File: config.mk
export PLATFORM = asap7
export DESIGN_NAME = ysyx_23060184_ifu
export DESIGN_NICKNAME = d
export VERILOG_FILES = /design/src/rtl/ysyx_23060184_ifu.sv
export SDC_FILE = /design/constraint.sdc
export NUM_CORES = 1
export LEC_CHECK = 0
export BUFFER_PORTS_ARGS = -buffer_cell BUFx2_ASAP7_75t_R
export CORE_MARGIN = 0.5
export CORE_UTILIZATION = 37
export CORNER = BC
export CTS_BUF_LIST = BUFx8_ASAP7_75t_R BUFx16f_ASAP7_75t_R
export CTS_CLUSTER_SIZE = 14
export DETAILED_ROUTE_END_ITERATION = 12
export PLACE_DENSITY_LB_ADDON = 0.25
export SLEW_MARGIN = 0
export SYNTH_ARGS = -nofsm -noshare
export SYNTH_HDL_FRONTEND = slang
export SYNTH_SLANG_ARGS = --single-unit
File: constraint.sdc
# times in ps, capacitances in fF
create_clock -name clk -period 355 [get_ports clk]
set_clock_uncertainty 10 [all_clocks]
set_input_delay 106.5 -clock clk [delete_from_list [all_inputs] [get_ports clk]]
set_output_delay 106.5 -clock clk [all_outputs]
set_load 5 [all_outputs]
File: src/rtl/ysyx_23060184_ifu.sv
// Instruction fetch unit: holds the PC and fetches one instruction at a time over AR/R.
// It then hands the instruction to decode and accepts the next PC once decode has taken it.
`timescale 1ns/1ps
module ysyx_23060184_ifu #(
  parameter int                    DATA_WIDTH = 32,
  parameter logic [DATA_WIDTH-1:0] RESET_PC   = 32'h8000_0000
) (
  input  logic                  clk,
  input  logic                  resetn,
  input  logic                  npc_valid,
  input  logic [DATA_WIDTH-1:0] npc,
  output logic                  npc_ready,
  output logic                  imem_arvalid,
  output logic [DATA_WIDTH-1:0] imem_araddr,
  input  logic                  imem_arready,
  input  logic                  imem_rvalid,
  input  logic [DATA_WIDTH-1:0] imem_rdata,
  input  logic [1:0]            imem_rresp,
  output logic                  imem_rready,
  output logic                  inst_valid,
  input  logic                  inst_ready,
  output logic [DATA_WIDTH-1:0] inst,
  output logic [DATA_WIDTH-1:0] pc,
  output logic                  fetch_fault,
  output logic [31:0]           fetch_cnt
);

  typedef enum logic [2:0] {
    S_BOOT,
    S_REQ,
    S_WAIT,
    S_HOLD,
    S_NEXT
  } state_t;

  state_t state, state_nxt;
  logic   misaligned;

  assign misaligned  = |pc[1:0];
  assign imem_araddr = pc;

  always_ff @(posedge clk or negedge resetn) begin
    if (!resetn) begin
      state <= S_BOOT;
    end else begin
      state <= state_nxt;
    end
  end

  // Handshake outputs depend only on registered state and pc, never on inputs.
  always_comb begin
    state_nxt    = state;
    imem_arvalid = 1'b0;
    imem_rready  = 1'b0;
    inst_valid   = 1'b0;
    npc_ready    = 1'b0;
    unique case (state)
      S_BOOT: state_nxt = S_REQ;
      S_REQ: begin
        imem_arvalid = !misaligned;
        if (misaligned) begin
          state_nxt = S_HOLD;
        end else if (imem_arready) begin
          state_nxt = S_WAIT;
        end
      end
      S_WAIT: begin
        imem_rready = 1'b1;
        if (imem_rvalid) begin
          state_nxt = S_HOLD;
        end
      end
      S_HOLD: begin
        inst_valid = 1'b1;
        if (inst_ready) begin
          state_nxt = S_NEXT;
        end
      end
      S_NEXT: begin
        npc_ready = 1'b1;
        if (npc_valid) begin
          state_nxt = S_REQ;
        end
      end
      default: state_nxt = S_BOOT;
    endcase
  end

  always_ff @(posedge clk or negedge resetn) begin
    if (!resetn) begin
      pc          <= RESET_PC;
      inst        <= '0;
      fetch_fault <= 1'b0;
      fetch_cnt   <= '0;
    end else begin
      if (state == S_REQ && misaligned) begin
        inst        <= '0;
        fetch_fault <= 1'b1;
      end
      // A bus error delivers a zero instruction so decode never sees garbage.
      if (imem_rready && imem_rvalid) begin
        fetch_fault <= |imem_rresp;
        inst        <= (|imem_rresp) ? '0 : imem_rdata;
      end
      if (inst_valid && inst_ready) begin
        fetch_cnt <= fetch_cnt + 32'd1;
      end
      if (npc_ready && npc_valid) begin
        pc          <= npc;
        fetch_fault <= 1'b0;
      end
    end
  end

endmodule

==> impl_metrics.tcl, run 1 <==
set metrics [dict create \
    run_status "finished, final reports clean" \
    synth.area.top_cells "DFFASRHQNx1 (55%), INVx1 (6.5%), AO22x1 (6.1%)" \
    ys_seq_elements 100 \
    clk-insertion-delay-late_ps 43 \
    crit_cells 4 \
    io_pins 205 \
    cts.sinks 100 \
    vias 4972 \
    yosysTopAreaCell "DFFASRHQNx1" \
    grt.overflow.total 0 \
    cts_root_buf "BUFx8" \
    reg2reg_depth 5 \
    syn_area_per_cell_um2 0.150 \
    hp-start "fetch_cnt[31]" \
    setup-tns-final_ps 0 \
    cp_top_family "flip-flops" \
    nNetsFinal 798 \
    grt_pass1_vias 4694 \
    startpoint_type "flop" \
    io_buffers 204 \
    netlist.area_leader.share_pct 55.5 \
    cts-resized-gates 0 \
    cts_max_path_buffers 2 \
    p_per_area_nw_per_um2 21700 \
    final_layout_size_suffix_gt1_share_pct 36.3 \
    die_x_um 14.6 \
    synth_area_um2 68.3 \
    gp_congestion 0.569 \
    htree_levels 3 \
    setup_ws_ps 47.5 \
    r2r_slack_ps 99 \
    synth-seq-area-share_pct 55.5 \
    drt-total-wl_um 1380 \
    slew_viol_final 0 \
    reg2reg_from "state[2]" \
    wl_per_cell_um 1.66 \
    grt_usage_pct 7.89 \
    core_um2 182 \
    hold_buffers 0 \
    firstDrtPassIters 4 \
    critPathMaxFanout 9 \
    wl_m4_um 162 \
    drc 0 \
    cts_tree "done" \
    fp.dieArea_um2 213 \
    min_period_over_period_pct 86.6 \
    drtIter0Drc 101 \
    critPathMaxStageDelay_ps 62 \
    cp_data_required_time_ps 239 \
    p_leak_uw 0.0411 \
    min_to "fetch_cnt[31]" \
    synth_cells 456 \
    fp-row-count 50 \
    grt_pass1_wl_um 2150 \
    arrival_ps 191 \
    ant_nets 0 \
    hold_viol 0 \
    slew_headroom_pct 58.2 \
    synth_warnings 1 \
    r2r-end "fetch_cnt[28]" \
    post-route-min-period_ps 308 \
    slowest_stage "DFFASRHQNx1" \
    layout_commonest_cell "BUFx2" \
    ys_async_sr_fraction_pct 100 \
    crit_path_end_kind "output pin" \
    tightest_slew_ps 134 \
    num_antenna_cells 0 \
    stdcell_area_um2 89.6 \
    wl_m3_um 628 \
    yosys.cell_types.count 28 \
    synthFlopType "DFFASRHQNx1" \
    crit_type "flop to output pin" \
    grt_max_degree 39 \
    final-setup-viol-count 0 \
    die_y_um 14.6 \
    hpwl_um 1060 \
    drv_cap 0 \
    critical_path.cell_chain "INVx1, AND2x2, AND4x1, BUFx2" \
    cp_num_buf_inv 2 \
    m2Wirelength_um 500 \
    place_area_um2 87.3 \
    vdd_drop_max_mv 3.93 \
    min_path_type "flop to flop" \
    vias_per_cell 5.98 \
    rsz0062_at_grt "no" \
    final_cell_mix "BUFx2 (204), INVx1 (103), DFFASRHQNx1 (100), TIEHIx1 (100), NOR2x1 (40)" \
    hold_depth 2 \
    initial_core_util_pct 37.5 \
    clock.fmax_mhz 3250 \
    dp_slack_ps 42.8 \
    cts_buffers 9 \
    clk_pin_slew_ps 15 \
    post-cts-setup-buffer-count 0 \
    area_growth_pct 31.2 \
]
==> logic make-up (layout without fill, tap and decap cells) <==
logic type,Yosys count,count (layout),synth area share [%]
AO/OA/AOI/OAI,77,77,12.4
XOR/XNOR,28,28,6.70
buffers and inverters,153,329,12.1
flip-flops,100,100,55.5
other,1,100,0.0640
AND/OR/NAND/NOR,97,97,13.2
==> cell type report <==
cell class	count	area (µm²)
Clock buffer	9	1.57
Clock inverter	7	0.714
Fill cell	957	92.6
Inverter	103	4.52
Multi-Input combinational cell	202	22.1
Sequential cell	100	37.9
Tap cell	100	2.92
Tie cell	100	4.37
Timing Repair Buffer	210	15.5
==> worst max-delay path by stage <==
stage                         end        from  slack, ps
floorplan           fetch_cnt[31]  inst_ready         77
global placement    fetch_cnt[16]  inst_ready         45
detailed placement  fetch_cnt[16]  inst_ready         43
CTS                  imem_arvalid    state[0]         47
global route         imem_arvalid    state[0]         41
finish               imem_arvalid    state[0]         47
==> worst reg2reg max path: cells and delay by family (launching register included) <==
kind          cells  stage delay [ps]
flops             1               62
simple gates      3              135
xor+xnor          1               21
buf+inv           1               13
==> power breakdown <==
group | internal [µW] | switching, µW | leakage, µW | total, µW
Combinational | 383 | 606 | 0.0279 | 989
Clock | 125 | 148 | 0.00171 | 272
Sequential | 574 | 111 | 0.0115 | 686
Total | 1080 | 864 | 0.0411 | 1950
==> synth_stat cells (7+ instances only) <==
master,count
INVx1,102
XNOR2x2,22
AO22x1,32
OR3x1,17
DFFASRHQNx1,100
OR4x1,10
BUFx2,44
AND2x2,7
NOR2x1,40
AO21x1,36
==> per-stage QoR <==
step	hold slack (ps)	instances	total power (µW)	util [%]
floorplan	32.0	555	1470	-
global placement	32.9	815	1680	47.9
detailed placement	33.0	815	1690	47.9
CTS	33.3	831	1960	49.2
global route	35.3	831	2010	49.2
finish	32.8	831	1950	49.2
==> per-layer routing <==
layer | vias to the layer above | share of wire [%] | global-route usage (%)
M1 | 1836 | - | -
M2 | 2639 | 36 | 18.0
M3 | 374 | 46 | 14.7
M4 | 123 | 12 | 3.00
M5 | 0 | 6.1 | 3.46
M6 | 0 | 0 | 0
M7 | - | 0 | 0
==> state kept, by name, indices dropped and copies added (netlist names) <==
register     count
imem_araddr     32
state            3
fetch_cnt       32
fetch_fault      1
inst            32
Note: power is estimated with default switching activity, not from simulation.
==> run 2: changes to the inputs <==
--- a/config.mk
+++ b/config.mk
@@ -7,9 +7,10 @@
 export LEC_CHECK = 0
 export BUFFER_PORTS_ARGS = -buffer_cell BUFx2_ASAP7_75t_R
 export CORE_MARGIN = 0.5
-export CORE_UTILIZATION = 37
+export CORE_UTILIZATION = 35
 export CORNER = BC
 export CTS_BUF_LIST = BUFx8_ASAP7_75t_R BUFx16f_ASAP7_75t_R
+export CTS_CLUSTER_DIAMETER = 50
 export CTS_CLUSTER_SIZE = 14
 export DETAILED_ROUTE_END_ITERATION = 12
 export PLACE_DENSITY_LB_ADDON = 0.25
==> run 2 against run 1 <==
Net effect: via count is 2.0% lower; first-iteration DRC count is 26% higher; sequential share of layout area fell by 0.16 points; clock-buffer cell count up 2; utilization is 2.1 points lower; die area rose by 5.3%; worst hold slack better by 0.28 ps; global-route usage down 0.27 points; register-to-register slack better by 4 ps; flip-flop and latch count did not move; setup slack gained 0.69 ps.
==> impl_metrics.tcl, run 2 (synthesis gave the netlist of run 1 again) <==
set metrics [dict create \
    setup-tns-final_ps 0 \
    grt_max_degree 46 \
    use_m4_pct 2.78 \
    cts-resized-gates 0 \
    cts_tree "done" \
    grt_pass1_vias 4899 \
    final_cell_mix "BUFx2 (204), INVx1 (102), DFFASRHQNx1 (100), TIEHIx1 (100), NOR2x1 (40)" \
    vias_per_cell 5.86 \
    post-cts-setup-buffer-count 0 \
    slew_viol_final 0 \
    tightest_slew_ps 134 \
    cts_root_buf "BUFx8" \
    io_pins 205 \
    num_antenna_cells 0 \
    run_status "finished, final reports clean" \
    grt-busiest-layer "M2" \
    reg2reg_from "state[2]" \
    slew_headroom_pct 58.0 \
    m2_usage_pct 17.1 \
    hpwl_um 1060 \
    startpoint "state[0]" \
    grt_pass1_wl_um 2240 \
    io_buffers 204 \
    final_layout_size_suffix_gt1_share_pct 36.3 \
    p_per_area_nw_per_um2 22000 \
    vias 4873 \
    drtIter0Drc 127 \
    hold_buffers 0 \
    hold_viol 0 \
    seqPwrFrac_pct 34.5 \
    crit_type "flop to output pin" \
    rsz0062_at_grt "no" \
    fp-row-count 51 \
    setup_ws_ps 48.2 \
    min_period_over_period_pct 86.4 \
    p_leak_uw 0.0414 \
    p_sw_share_pct 44.1 \
    die_x_um 15.0 \
    area_growth_pct 31.7 \
    cts_buffers 9 \
    ant_nets 0 \
    hp-start "fetch_cnt[31]" \
    drv_cap 0 \
    dp_slack_ps 44.0 \
    die_y_um 15.0 \
    nNetsFinal 797 \
    p_int_uw 1110 \
    grt_usage_pct 7.61 \
    cts_max_path_buffers 2 \
    arrival_ps 190 \
    cts.sinks 100 \
    clock.fmax_mhz 3260 \
    gp_congestion 0.537 \
    clk_pin_slew_ps 15 \
    cp_data_required_time_ps 239 \
    power_frac_comb_pct 49.8 \
    layout_commonest_cell "BUFx2" \
    vdd_drop_max_mv 4.35 \
    crit_path_end_kind "output pin" \
    drt-total-wl_um 1380 \
    p_sw_uw 874 \
    htree_levels 3 \
    min_path_type "flop to flop" \
    post-route-min-period_ps 307 \
    critPathMaxFanout 9 \
    fp.dieArea_um2 224 \
    use_m3_pct 13.9 \
    clock_power_share_pct 15.6 \
    clk-insertion-delay-late_ps 43 \
    grt.overflow.total 0 \
    drc 0 \
    holdWs_ps 33.1 \
    core_um2 191 \
    fillerInstances 1011 \
    wl_per_cell_um 1.65 \
    startpoint_type "flop" \
    final-setup-viol-count 0 \
    initial_core_util_pct 35.7 \
    firstDrtPassIters 4 \
]
==> run 2: area by class of cell <==
type | count | area, µm² | share of cell area (%)
clock buffers | 11 | 1.92 | 2.14
well taps | 102 | 2.97 | 3.31
multi-input cells | 202 | 22.1 | 24.6
inverters | 103 | 4.52 | 5.02
clock inverters | 5 | 0.729 | 0.810
tie cells | 100 | 4.37 | 4.86
flip-flops and latches | 100 | 37.9 | 42.1
repair buffers | 209 | 15.4 | 17.1
==> run 2: worst paths after layout <==
kind | slack (ps) | endpoint | cells past startpoint
min in group asynchronous | 62 | fetch_cnt[8] | 1
max | 48 | imem_arvalid | 4
min reg2reg | 33 | fetch_cnt[31] | 2
min | 33 | fetch_cnt[31] | 2
max in group asynchronous | 183 | inst[30] | 2
max reg2reg | 104 | fetch_cnt[28] | 5
==> run 2: power groups by stage <==
stage | logic (µW) | registers [µW] | clock network, µW
2_1_floorplan | 797 | 670 | 0
3_3_place_gp | 986 | 695 | 0
3_5_place_dp | 991 | 695 | 0
4_1_cts | 993 | 686 | 315
5_1_grt | 1030 | 696 | 327
6_report | 988 | 685 | 310
==> run 2: through the flow <==
step	total power (µW)	util (%)	cells	area (µm²)
after global placement	1680	45.7	816	87.3
after floorplan	1470	-	555	72.6
final	1980	47.1	832	90.0
after global routing	2050	47.1	832	90.0
after detailed placement	1690	45.7	816	87.3
after CTS	1990	47.1	832	90.0
==> run 2: critical path, stage by stage, from the launching register on <==
cell and delay [ps]:
DFFASRHQNx1 62, INVx1 23, AND2x2 20, AND4x1 22
BUFx2 20
==> run 2: per-layer routing <==
metal  wire (µm)  vias to the layer above  part of all wire (%)
M1             -                     1832                     -
M2           513                     2568                    37
M3           619                      351                    45
M4           145                      122                    11
M5            96                        0                   7.0
M6             0                        0                     0
M7             0                        -                     0
==> run 3: changes to the inputs <==
--- a/config.mk
+++ b/config.mk
@@ -7,7 +7,7 @@
 export LEC_CHECK = 0
 export BUFFER_PORTS_ARGS = -buffer_cell BUFx2_ASAP7_75t_R
 export CORE_MARGIN = 0.5
-export CORE_UTILIZATION = 35
+export CORE_UTILIZATION = 45
 export CORNER = BC
 export CTS_BUF_LIST = BUFx8_ASAP7_75t_R BUFx16f_ASAP7_75t_R
 export CTS_CLUSTER_DIAMETER = 50
==> run 3 against run 2 <==
Net effect: power decreased by 0.30%; critical path depth unchanged; setup slack worse by 0.091 ps; flip-flop and latch count did not move; combinational power about the same; clock power fell by 4%; largest power group unchanged; via count is 2.1% higher; critical endpoint unchanged; worst hold slack worse by 0.61 ps.
==> impl_metrics.tcl, run 3 (synthesis gave the netlist of run 1 again) <==
set metrics [dict create \
    die_y_um 13.3 \
    top_layer "M5" \
    fillerInstances 805 \
    final_cell_mix "BUFx2 (204), INVx1 (102), DFFASRHQNx1 (100), TIEHIx1 (100), NOR2x1 (40)" \
    num_antenna_cells 0 \
    nNetsFinal 797 \
    critPathMaxFanout 9 \
    io_buffers 204 \
    fp.dieArea_um2 177 \
    firstDrtPassIters 2 \
    arrival_ps 190 \
    setup_ws_ps 48.1 \
    rsz0062_at_grt "no" \
    clk_pin_slew_ps 14 \
    htree_levels 3 \
    hpwl_um 1020 \
    cts_root_buf "BUFx8" \
    dp_slack_ps 44.1 \
    startpoint_type "flop" \
    slew_headroom_pct 58.9 \
    ant_nets 0 \
    power.total_uw 1980 \
    wl_m3_um 613 \
    drt-total-wl_um 1350 \
    core_um2 149 \
    min_path_type "flop to flop" \
    initial_core_util_pct 45.9 \
    area_growth_pct 30.9 \
    drtIter0Drc 122 \
    hold_buffers 0 \
    grt_pass1_vias 4830 \
    m2Wirelength_um 486 \
    grt_usage_pct 9.40 \
    hold_viol 0 \
    fp-row-count 45 \
    p_leak_uw 0.0414 \
    layout_commonest_cell "BUFx2" \
    final_layout_size_suffix_gt1_share_pct 36.3 \
    post-route-min-period_ps 307 \
    grt.overflow.total 0 \
    post-cts-setup-buffer-count 0 \
    setup-tns-final_ps 0 \
    cts-resized-gates 0 \
    drv_cap 0 \
    crit_type "flop to output pin" \
    gp_congestion 0.579 \
    drc 0 \
    vdd_drop_max_mv 4.10 \
    tightest_slew_ps 132 \
    vias_per_cell 6.07 \
    final-setup-viol-count 0 \
    vias 4974 \
    p_per_area_nw_per_um2 22100 \
    wl_m4_um 149 \
    die_x_um 13.3 \
    cts.sinks 100 \
    grt_pass1_wl_um 2170 \
    cts_tree "done" \
    grt_max_degree 35 \
    cts_max_path_buffers 2 \
    min_period_over_period_pct 86.5 \
    clock.fmax_mhz 3260 \
    io_pins 205 \
    slew_viol_final 0 \
    cp_data_required_time_ps 239 \
    crit_path_end_kind "output pin" \
    wl_per_cell_um 1.65 \
    run_status "finished, final reports clean" \
    cts_buffers 9 \
    clk-insertion-delay-late_ps 42 \
]
run 3: cell types whose count changed in the layout (fill, tap and decap cells not counted), sizes merged:
cell / previous run / this run
BUF: 220 / 221
CKINVDC: 1 / 0
run 3: path summary, 6_finish.rpt:
kind,depth (start not counted),slack [ps],to,start
setup / recovery,4,48,imem_arvalid,state[0]
hold / removal,2,32,fetch_cnt[31],fetch_cnt[31]
setup reg to reg,5,103,fetch_cnt[28],state[2]
hold reg to reg,2,32,fetch_cnt[31],fetch_cnt[31]
max in group asynchronous,2,192,inst[4],resetn
min in group asynchronous,1,74,imem_araddr[13],resetn
run 3: stage by stage:
stage / utilization, % / area (µm²) / instances / hold WS [ps]
2_1_floorplan: - / 72.6 / 555 / 32.0
3_3_place_gp: 58.5 / 87.1 / 804 / 32.8
3_5_place_dp: 58.5 / 87.1 / 804 / 32.9
4_1_cts: 60.0 / 89.4 / 820 / 33.2
5_1_grt: 60.0 / 89.4 / 820 / 34.5
6_report: 60.0 / 89.4 / 820 / 32.5
run 3: area by class of cell:
| type | instances | area (µm²) | share of cell area (%) |
|---|---|---|---|
| flip-flops and latches | 100 | 37.9 | 42.4 |
| multi-input cells | 202 | 22.1 | 24.7 |
| repair buffers | 209 | 15.5 | 17.4 |
| inverters | 103 | 4.52 | 5.05 |
| tie cells | 100 | 4.37 | 4.89 |
| well taps | 90 | 2.62 | 2.93 |
| clock buffers | 12 | 2.10 | 2.35 |
| clock inverters | 4 | 0.262 | 0.293 |
run 3: report_power, final:
group | total [µW] | switching, µW | internal, µW
registers | 687 | 113 | 575
clock network | 299 | 142 | 157
logic | 990 | 606 | 384
total | 1980 | 861 | 1120
run 3: per-layer routing:
layer	GRT usage [%]	vias up
M1	-	1833
M6	0	0
M7	0	-
M2	21.1	2627
M3	17.5	386
M5	5.36	0
M4	2.83	128
run 3: critical path: stages (launching register included):
cell	delay, ps
DFFASRHQNx1	62
INVx1	23
AND2x2	20
AND4x1	22
BUFx2	20
